[src/rtl/ghash_pkg.sv]
// Shared definitions for the GHASH input framing path: block width, FSM
// encoding, length-block layout and the final-block keep mask.
package ghash_pkg;

  localparam int unsigned NB_BLOCK     = 128;
  localparam int unsigned NB_LEN_FIELD = 64;
  // Length block layout: len_aad at [127:64], len_ct at [63:0].
  localparam int unsigned LEN_AAD_LSB  = 64;

  typedef enum logic [1:0] {
    StIdle = 2'd0,
    StAad  = 2'd1,
    StCt   = 2'd2,
    StLen  = 2'd3
  } state_e;

  // Keep mask for the last block of a phase: byte 0 sits at the MSBs, so a
  // partial block of k bytes keeps its top 8k bits. k == 0 means full block.
  function automatic logic [NB_BLOCK-1:0] keep_mask(input logic [3:0] last_bytes);
    logic [NB_BLOCK-1:0] ones;
    ones = '1;
    if (last_bytes == 4'd0) return ones;
    return ~(ones >> {last_bytes, 3'b000});
  endfunction

  function automatic logic [NB_BLOCK-1:0] len_block(input logic [NB_LEN_FIELD-1:0] len_aad,
                                                    input logic [NB_LEN_FIELD-1:0] len_ct);
    logic [NB_BLOCK-1:0] blk;
    blk = '0;
    blk[LEN_AAD_LSB +: NB_LEN_FIELD] = len_aad;
    blk[0 +: NB_LEN_FIELD]           = len_ct;
    return blk;
  endfunction

endpackage

[src/rtl/ghash_pad_mask.sv]
// Per-block masking over one bus word: blocks at or above i_n_blocks are
// zeroed and flagged as skipped; the highest live block is optionally padded.
module ghash_pad_mask
  import ghash_pkg::*;
#(
  parameter int unsigned N_BLOCKS      = 2,
  parameter int unsigned LOG2_N_BLOCKS = 1,
  parameter int unsigned NB_DATA       = N_BLOCKS * NB_BLOCK
) (
  input  logic [NB_DATA-1:0]       i_data_bus,
  input  logic [LOG2_N_BLOCKS:0]   i_n_blocks,
  input  logic                     i_pad_en,
  input  logic [3:0]               i_last_bytes,
  output logic [NB_DATA-1:0]       o_data_bus,
  output logic [N_BLOCKS-1:0]      o_skip_bus
);

  logic [NB_BLOCK-1:0] keep;
  logic [NB_BLOCK-1:0] blk;

  assign keep = keep_mask(i_last_bytes);

  // Pass live blocks, pad the last live one, zero and skip the rest.
  always_comb begin
    o_data_bus = '0;
    o_skip_bus = '0;
    blk        = '0;
    for (int b = 0; b < int'(N_BLOCKS); b++) begin
      if (b < int'(i_n_blocks)) begin
        blk = i_data_bus[b*NB_BLOCK +: NB_BLOCK];
        if (i_pad_en && (b == int'(i_n_blocks) - 1)) blk = blk & keep;
        o_data_bus[b*NB_BLOCK +: NB_BLOCK] = blk;
      end else begin
        o_skip_bus[b] = 1'b1;
      end
    end
  end

endmodule

[src/rtl/ghash_input_framer.sv]
// Frames one AES-GCM message (AAD, then ciphertext, then the length block)
// into N-block words for the multi-block GHASH accumulator.
module ghash_input_framer
  import ghash_pkg::*;
#(
  parameter int unsigned N_BLOCKS      = 2,
  parameter int unsigned LOG2_N_BLOCKS = 1,
  parameter int unsigned NB_DATA       = N_BLOCKS * NB_BLOCK,
  parameter int unsigned NB_LEN        = 64
) (
  input  logic                i_clock,
  input  logic                i_reset_n,
  input  logic                i_start,
  input  logic [NB_LEN-1:0]   i_len_aad_bits,
  input  logic [NB_LEN-1:0]   i_len_ct_bits,
  input  logic [NB_DATA-1:0]  i_aad_bus,
  input  logic                i_aad_valid,
  output logic                o_aad_ready,
  input  logic [NB_DATA-1:0]  i_ct_bus,
  input  logic                i_ct_valid,
  output logic                o_ct_ready,
  output logic [NB_DATA-1:0]  o_data_x_bus,
  output logic                o_valid,
  output logic                o_sop,
  output logic [N_BLOCKS-1:0] o_skip_bus,
  output logic                o_last,
  output logic                o_idle,
  output logic                o_error
);

  localparam int unsigned NB_CNT = NB_LEN - 7;
  localparam logic [NB_CNT-1:0]        FullCnt = NB_CNT'(N_BLOCKS);
  localparam logic [LOG2_N_BLOCKS:0]   FullN   = (LOG2_N_BLOCKS + 1)'(N_BLOCKS);
  localparam logic [N_BLOCKS-1:0]      LenSkip = {{(N_BLOCKS - 1){1'b1}}, 1'b0};

  function automatic logic [NB_CNT-1:0] blocks_of(input logic [NB_LEN-1:0] len);
    return len[NB_LEN-1:7] + NB_CNT'(|len[6:0]);
  endfunction

  state_e              state_q;
  logic [NB_CNT-1:0]   blocks_left_q;
  logic [NB_LEN-1:0]   len_aad_q, len_ct_q;
  logic                sop_pend_q;

  logic                last_word, pad_en, word_valid, start_ok;
  logic [LOG2_N_BLOCKS:0] n_blocks;
  logic [NB_DATA-1:0]  phase_bus, masked_bus;
  logic [3:0]          phase_k;
  logic [N_BLOCKS-1:0] masked_skip;
  logic [NB_CNT-1:0]   start_aad_blocks, start_ct_blocks, held_ct_blocks;

  assign o_aad_ready = (state_q == StAad);
  assign o_ct_ready  = (state_q == StCt);

  // Word sizing and input selection for the current phase.
  always_comb begin
    last_word        = (blocks_left_q <= FullCnt);
    n_blocks         = last_word ? blocks_left_q[LOG2_N_BLOCKS:0] : FullN;
    phase_bus        = (state_q == StCt) ? i_ct_bus : i_aad_bus;
    phase_k          = (state_q == StCt) ? len_ct_q[6:3] : len_aad_q[6:3];
    pad_en           = last_word && (phase_k != 4'd0);
    word_valid       = ((state_q == StAad) && i_aad_valid) || ((state_q == StCt) && i_ct_valid);
    start_ok         = ~|i_len_aad_bits[2:0] & ~|i_len_ct_bits[2:0];
    start_aad_blocks = blocks_of(i_len_aad_bits);
    start_ct_blocks  = blocks_of(i_len_ct_bits);
    held_ct_blocks   = blocks_of(len_ct_q);
  end

  ghash_pad_mask #(
    .N_BLOCKS      (N_BLOCKS),
    .LOG2_N_BLOCKS (LOG2_N_BLOCKS),
    .NB_DATA       (NB_DATA)
  ) u_pad_mask (
    .i_data_bus   (phase_bus),
    .i_n_blocks   (n_blocks),
    .i_pad_en     (pad_en),
    .i_last_bytes (phase_k),
    .o_data_bus   (masked_bus),
    .o_skip_bus   (masked_skip)
  );

  // Message FSM with registered outputs.
  always_ff @(posedge i_clock) begin
    if (!i_reset_n) begin
      state_q       <= StIdle;
      blocks_left_q <= '0;
      len_aad_q     <= '0;
      len_ct_q      <= '0;
      sop_pend_q    <= 1'b0;
      o_data_x_bus  <= '0;
      o_valid       <= 1'b0;
      o_sop         <= 1'b0;
      o_skip_bus    <= '0;
      o_last        <= 1'b0;
      o_idle        <= 1'b1;
      o_error       <= 1'b0;
    end else begin
      o_data_x_bus <= '0;
      o_valid      <= 1'b0;
      o_sop        <= 1'b0;
      o_skip_bus   <= '0;
      o_last       <= 1'b0;
      o_error      <= 1'b0;
      unique case (state_q)
        StIdle: begin
          if (i_start) begin
            if (!start_ok) begin
              o_error <= 1'b1;
            end else begin
              len_aad_q  <= i_len_aad_bits;
              len_ct_q   <= i_len_ct_bits;
              sop_pend_q <= 1'b1;
              o_idle     <= 1'b0;
              if (start_aad_blocks != '0) begin
                state_q       <= StAad;
                blocks_left_q <= start_aad_blocks;
              end else if (start_ct_blocks != '0) begin
                state_q       <= StCt;
                blocks_left_q <= start_ct_blocks;
              end else begin
                state_q <= StLen;
              end
            end
          end
        end
        StAad, StCt: begin
          if (word_valid) begin
            o_data_x_bus  <= masked_bus;
            o_skip_bus    <= masked_skip;
            o_valid       <= 1'b1;
            o_sop         <= sop_pend_q;
            sop_pend_q    <= 1'b0;
            blocks_left_q <= blocks_left_q - NB_CNT'(n_blocks);
            if (last_word) begin
              if ((state_q == StAad) && (held_ct_blocks != '0)) begin
                state_q       <= StCt;
                blocks_left_q <= held_ct_blocks;
              end else begin
                state_q <= StLen;
              end
            end
          end
        end
        StLen: begin
          o_data_x_bus <= NB_DATA'(len_block(len_aad_q, len_ct_q));
          o_skip_bus   <= LenSkip;
          o_valid      <= 1'b1;
          o_last       <= 1'b1;
          o_sop        <= sop_pend_q;
          sop_pend_q   <= 1'b0;
          o_idle       <= 1'b1;
          state_q      <= StIdle;
        end
        default: state_q <= StIdle;
      endcase
    end
  end

endmodule

[config.mk]
export PLATFORM = asap7
export DESIGN_NAME = ghash_input_framer
export DESIGN_NICKNAME = d
export VERILOG_FILES = /design/src/rtl/ghash_pkg.sv /design/src/rtl/ghash_pad_mask.sv /design/src/rtl/ghash_input_framer.sv
export SDC_FILE = /design/constraint.sdc
export NUM_CORES = 1
export LEC_CHECK = 0
export BUFFER_PORTS_ARGS = -buffer_cell BUFx2_ASAP7_75t_R
export CORE_ASPECT_RATIO = 1.5
export CORE_MARGIN = 1
export CORE_UTILIZATION = 45
export CORNER = TC
export DETAILED_ROUTE_END_ITERATION = 8
export PLACE_DENSITY = 0.85
export SETUP_SLACK_MARGIN = 15.0
export SLEW_MARGIN = 20
export SYNTH_ARGS = -nofsm -noshare
export SYNTH_HDL_FRONTEND = slang
export SYNTH_HIERARCHICAL = 1
export SYNTH_MINIMUM_KEEP_SIZE = 0
export SYNTH_SLANG_ARGS = --single-unit
[constraint.sdc]
# times in ps, capacitances in fF
create_clock -name i_clock -period 520 [get_ports i_clock]
set_input_delay 104 -clock i_clock [delete_from_list [all_inputs] [get_ports i_clock]]
set_output_delay 104 -clock i_clock [all_outputs]
set_load 2 [all_outputs]
Yosys cells after proc, flatten, opt, wreduce, memory -nomap -nowiden --
Cells that the tools add are included.
Word-level totals: register bits 451, input bits 645, output and inout bits 265
Operators by class: $add $sub $neg 5, order comparisons 3, equal/unequal tests 9, shift operators 1, mux-type cells 45, bitwise logic cells 4, reductions and logical operators 30
Operators with widths (number):
- two-way mux 128 bit | 6
- two-way mux 256 bit | 2
- case mux 256 bit (2 select lines) | 1
- two-way mux 57 bit | 7
- AND 128 bit | 2
- adder 57 x 1 -> 57 bit | 3
- nonzero test 57 bit | 3
- NOT 128 bit | 1
- >> shifter 128 x 7 -> 128 bit (first input constant) | 1
- case mux 57 bit (2 select lines) | 1
- less-or-equal comparator 57 x 2 -> 1 bit (second input constant) | 1
- subtractor 57 x 2 -> 57 bit | 1
- == test 2 x 32 -> 1 bit (first input constant) | 1
- zero test 32 bit | 1
- OR reduction 7 bit | 3
- two-way mux 1 bit | 14
- two-way mux 2 bit | 7
- AND reduction 3 bit | 4
- != test 2 bit (second input constant) | 4
- logical AND 1 bit | 6
- case mux 1 bit (2 select lines) | 3
- case mux 2 bit (3 select lines) | 1
- OR reduction 3 bit | 2
- AND reduction 5 bit | 1
- other kinds (17) | 21

Depth between registers and ports, before layout --
depth in word-level cells 10, depth in mapped cells 15, mapped depth without buffers 12

Hierarchy --
Netlist, hierarchy kept.
Modules (own cells, without submodules):
- ghash_input_framer | times used 1, cells an instance 3706, area each 429.920 µm², seq. area each 131.512 µm²
- ghash_pad_mask | times used 1, cells an instance 489, area each 49.149 µm², seq. area each 0.000 µm²

Worst setup path after synthesis --
OpenSTA, ideal clock, no wires.
path kind input to register, start in i_len_aad_bits[22], end reg blocks_left_q[22], setup time 20.3 ps, arrival 551.2 ps, data required time 499.7 ps, path slack -51.5 ps, cell stages on the path 14, path buffers 4, cell sequence BUFx3 -> AND4x1 -> AND4x1 -> AND4x1 -> BUFx2 -> XOR2x2 -> OR5x1 -> OR5x2 -> NOR3x1 -> AND4x1 -> BUFx3 -> BUFx3 -> AND3x1 -> AO221x2
Between the ends: longest elaborated chain between the ends 6, elaborated cells between the ends (all ways) 8
RTL lines:
- start: declaration | line ghash_input_framer.sv:14 | input logic [NB_LEN-1:0] i_len_aad_bits,
- adder 57 x 1 -> 57 bit (*) | line ghash_input_framer.sv:37 | return len[NB_LEN-1:7] + NB_CNT'(|len[6:0]);
- nonzero test 57 bit | line ghash_input_framer.sv:114 | if (start_aad_blocks != '0) begin
- two-way mux 57 bit | line ghash_input_framer.sv:114
- two-way mux 57 bit | line ghash_input_framer.sv:107 | if (!start_ok) begin
- two-way mux 57 bit | line ghash_input_framer.sv:106 | if (i_start) begin
- case mux 57 bit (2 select lines) | line ghash_input_framer.sv:104 | unique case (state_q)
- end signal: assignment | line ghash_input_framer.sv:116 | blocks_left_q <= start_aad_blocks;
- end signal: assignment | line ghash_input_framer.sv:119 | blocks_left_q <= start_ct_blocks;
- end signal: assignment | line ghash_input_framer.sv:133 | blocks_left_q <= blocks_left_q - NB_CNT'(n_blocks);
- end: declaration | line ghash_input_framer.sv:41 | logic [NB_CNT-1:0] blocks_left_q;
Mark *: on every way between the ends. The rest lies on a longest branch, timed or not. The select of a mux whose other input is x is not followed. A chain may end at the register's enable or synchronous reset.

Worst setup path in the final report --
start reg blocks_left_q[32], end reg o_data_x_bus[83]
Between the ends: elaborated cells between the ends (all ways) 11
RTL lines:
- less-or-equal comparator 57 x 2 -> 1 bit | line ghash_input_framer.sv:57 | last_word = (blocks_left_q <= FullCnt);
- logical AND 1 bit | line ghash_input_framer.sv:61 | pad_en = last_word && (phase_k != 4'd0);
- via pad_en | line ghash_input_framer.sv:45 | logic last_word, pad_en, word_valid, start_ok;
- logical AND 1 bit | line ghash_pad_mask.sv:31 | if (i_pad_en && (b == int'(i_n_blocks) - 1)) blk = blk & keep;
- two-way mux 128 bit | line ghash_pad_mask.sv:31
- two-way mux 128 bit | line ghash_pad_mask.sv:29 | if (b < int'(i_n_blocks)) begin
- via masked_bus[83] | line ghash_input_framer.sv:47 | logic [NB_DATA-1:0] phase_bus, masked_bus;
- two-way mux 256 bit | line ghash_input_framer.sv:127 | if (word_valid) begin
- case mux 256 bit (2 select lines) | line ghash_input_framer.sv:104
- end signal: assignment | line ghash_input_framer.sv:128 | o_data_x_bus <= masked_bus;
- end signal: assignment | line ghash_input_framer.sv:145 | o_data_x_bus <= NB_DATA'(len_block(len_aad_q, len_ct_q));
- end: declaration | line ghash_input_framer.sv:22 | output logic [NB_DATA-1:0] o_data_x_bus,
The timed path passes the listed nets, and every way through them passes these cells.

==> summary.md <==
* 18700 um — final routed wirelength across all metal layers
* 5220 um — sum of routed wire segments on M2
* 1467 — Initial DRC Count
* 510 ps — post-layout min period
* 909 — number of buffer cells added on primary ports
* 103 ps — clock latency on the worst-skew pair
* completed — status
* 1200 um^2 — die outline area
* 25600 um — first-pass GRT wire length
* 8960 um — M3 WL post-DR
* 0 — Setup Viol. Count Final
* 0 — number of antenna repair diodes
* 11 — crit-path max FO
* 5.31 mV — largest voltage drop on the vdd net
* 0 — remaining antenna violation count
* done — CTS tree
* 7890 nW/um^2 — power per cell area
* M7 — highest metal layer used by the detailed router
* 26.5% — share of power burned in registers
* 3 — buffers from clock root to sink, at most
* 28.6 um — Die X
* 0 — final slew viol count
* 56.1% — combinational fraction of design power
* 451 — number of clock sinks seen by CTS
* 46932 — Via Count
* 21.7% — area grow syn2layout
* DFFHQNx1_ASAP7_75t_R — Post-synth top flop
* 2.81 mW — Internal Power
* 13.2 ps — final setup skew
* 147 — Core Rows
* 479 um^2 — total standard cell area after synthesis
* 98.2% — period utilization
* 45.1% — fraction of layout instances using a drive strength above 1
* 0.114 um^2 — synthesized area per cell
* 9.25% — worst-case headroom to the max-slew limit
* 17.5% — total global-route track usage
* 24 — CTS buffer count
* primary input to flop — class of the worst hold path
* 47 — number of distinct standard cells referenced by the synthesized netlist
* 8.41 — detailed-route vias per instance
* 603 ps — data arrival time at the worst-slack endpoint
* 27.5% — part of the Yosys area used for sequential elements
* 15000 um — DP Wirelength
* 1 — number of levels the H-tree was split into
* 0 ps — Sum Neg Setup Slack
* 0 — # Max-Cap Violations
* 42.0 um — vertical die dimension
* 613 ps — CP required
* 38.9% — Sw Share
* 451 — total of flip-flops plus latches after synthesis
* 298 um^2 — area of the multi-input gates
* 1050 um^2 — core footprint
* 910 — Ports
* 5219 — number of fillers in the final layout
* 1960 MHz — Max Fclk
* 1.79 mW — switching power total
* 20 ps — clock transition time at the flip-flop clock pins of the worst setup and hold paths
* BUFx8_ASAP7_75t_R — clock tree root buffer cell
* 132 um^2 — register area
* 0.692 — routability congestion estimate
* 0 — hold_buf cts
* 45.4% — Starting Density
* 33 — number of synthesis warnings
* 0 — remaining design rule violation count
* 40023 — via count of the first global-routing pass
* 2840 um — routed wl M4
* 3.36 um — routed length per instance
* 567 um^2 — placed inst area
* 583 um^2 — final standard cell area without fillers
* 572 nW — leakage dissipation
* 0 — total overflow reported by the global router
* 290 ps — transition time at the pin with the least slew margin
* 10 ps — register-to-register setup slack
* 0% — share of async-settable or async-resettable flops after synthesis
* 5839 — Layout Nets
* flop to flop — classification of the worst setup path
* flop — Critical Path Sink Type
* 5 — length of the first detailed-routing pass in iterations
* 4195 — number of cells produced by synthesis
* true — RSZ-0062 raised after global routing
* 4840 — post-synth net total
* flop — Critical Path Start Type
* 4.60 mW — post-layout total power
* 17.4% — proportion of power drawn by the clock network
* 0 — number of endpoints with negative hold slack in the final report
* 158 — largest net degree at the start of global routing
* 42.8 ps — final hold slack
-- through the flow --
stage,worst slack (ps),util [%],instances
after floorplan,-31.3,-,4195
after global placement,-75.6,53.7,5504
after detailed placement,-79.7,53.7,5505
after CTS,17.1,54.8,5554
after global routing,8.04,55.3,5579
final,9.54,55.3,5579
-- power groups by stage --
stage	Combinational [mW]	Clock, mW	Sequential, mW
global placement	2.45	0	1.26
global route	2.65	0.820	1.22
CTS	2.49	0.794	1.22
detailed placement	2.48	0	1.26
floorplan	2.06	0	1.25
finish	2.58	0.799	1.22
-- synth_stat cells, drive strengths merged (56+ instances only) --
cell,number,area (um^2)
AND2,265,23.2
AND3,684,59.8
AND4,139,14.3
AO21,304,26.6
AO221,56,8.68
AO32,136,15.9
AOI21,89,10.4
BUF,367,28.6
DFFHQN,451,132
INV,512,22.4
NAND2,180,15.7
NOR2,87,7.61
OA211,181,21.1
OR2,172,15.1
OR3,90,7.90
XNOR2,104,16.7
XOR2,71,11.4
-- worst paths after layout --
check                    start               end  depth (start not counted)
min                    i_start           o_error                          2
max          blocks_left_q[32]  o_data_x_bus[83]                         13
max reg2reg  blocks_left_q[32]  o_data_x_bus[83]                         13
min reg2reg       len_aad_q[1]      len_aad_q[1]                          2
-- what timing repair did --
item	4_1_cts	5_1_grt
resized for setup	3	16
hold endpoints to repair	0	0
gates cloned	0	3
endpoints found under the setup margin	75	110
pin swaps	6	16
setup buffers	6	18
-- state kept, by name, indices dropped and copies added, names as in the netlist, 2 cells and up --
name and cells:
o_data_x_bus 256, len_aad_q 64, len_ct_q 64, blocks_left_q 57, o_skip_bus 2, state_q 2
-- critical path, stage by stage, from the launching register on --
cell	delay, ps
DFFHQNx1_ASAP7_75t_R	61
AND3x1_ASAP7_75t_R	34
AND5x1_ASAP7_75t_R	48
AND4x1_ASAP7_75t_R	38
AND3x2_ASAP7_75t_R	39
NAND3x2_ASAP7_75t_R	18
NAND2x1_ASAP7_75t_R	16
AND2x2_ASAP7_75t_R	23
INVx1_ASAP7_75t_R	17
OR5x2_ASAP7_75t_R	70
BUFx4_ASAP7_75t_R	46
OA211x2_ASAP7_75t_R	37
AO32x1_ASAP7_75t_R	31
AND2x2_ASAP7_75t_R	20
-- area by class of cell --
cell class | count | share of cell area (%)
Tap cell | 368 | 1.84
Inverter | 512 | 3.86
Timing Repair Buffer | 1340 | 18.7
Clock buffer | 37 | 1.73
Sequential cell | 451 | 22.6
Clock inverter | 6 | 0.175
Multi-Input combinational cell | 2865 | 51.1
-- routing by layer --
metal | up-vias | track usage [%]
M1 | 16668 | -
M2 | 24271 | 35.0
M3 | 5019 | 36.2
M4 | 934 | 5.28
M5 | 24 | 9.02
M6 | 16 | 0.0257
M7 | - | 0.336
-- logic make-up after synthesis --
| logic type | Yosys count | synth area share, % |
|---|---|---|
| buffers and inverters | 879 | 10.6 |
| AOI/OAI and AO/OA | 901 | 21.1 |
| xor gates and xnor gates | 175 | 5.86 |
| DFF | 451 | 27.5 |
| and+or+nand+nor | 1789 | 34.9 |
-- cell usage in the layout, fill, tap and decap left out, drive strengths merged, types with 136 or more instances in the layout --
master	n
AND2	265
DFFHQN	451
AND3	684
OR2	172
AND4	139
AO32	136
INV	516
NAND2	180
AO21	304
BUF	1377
OA211	181
Note: power is estimated with default switching activity, not from simulation.
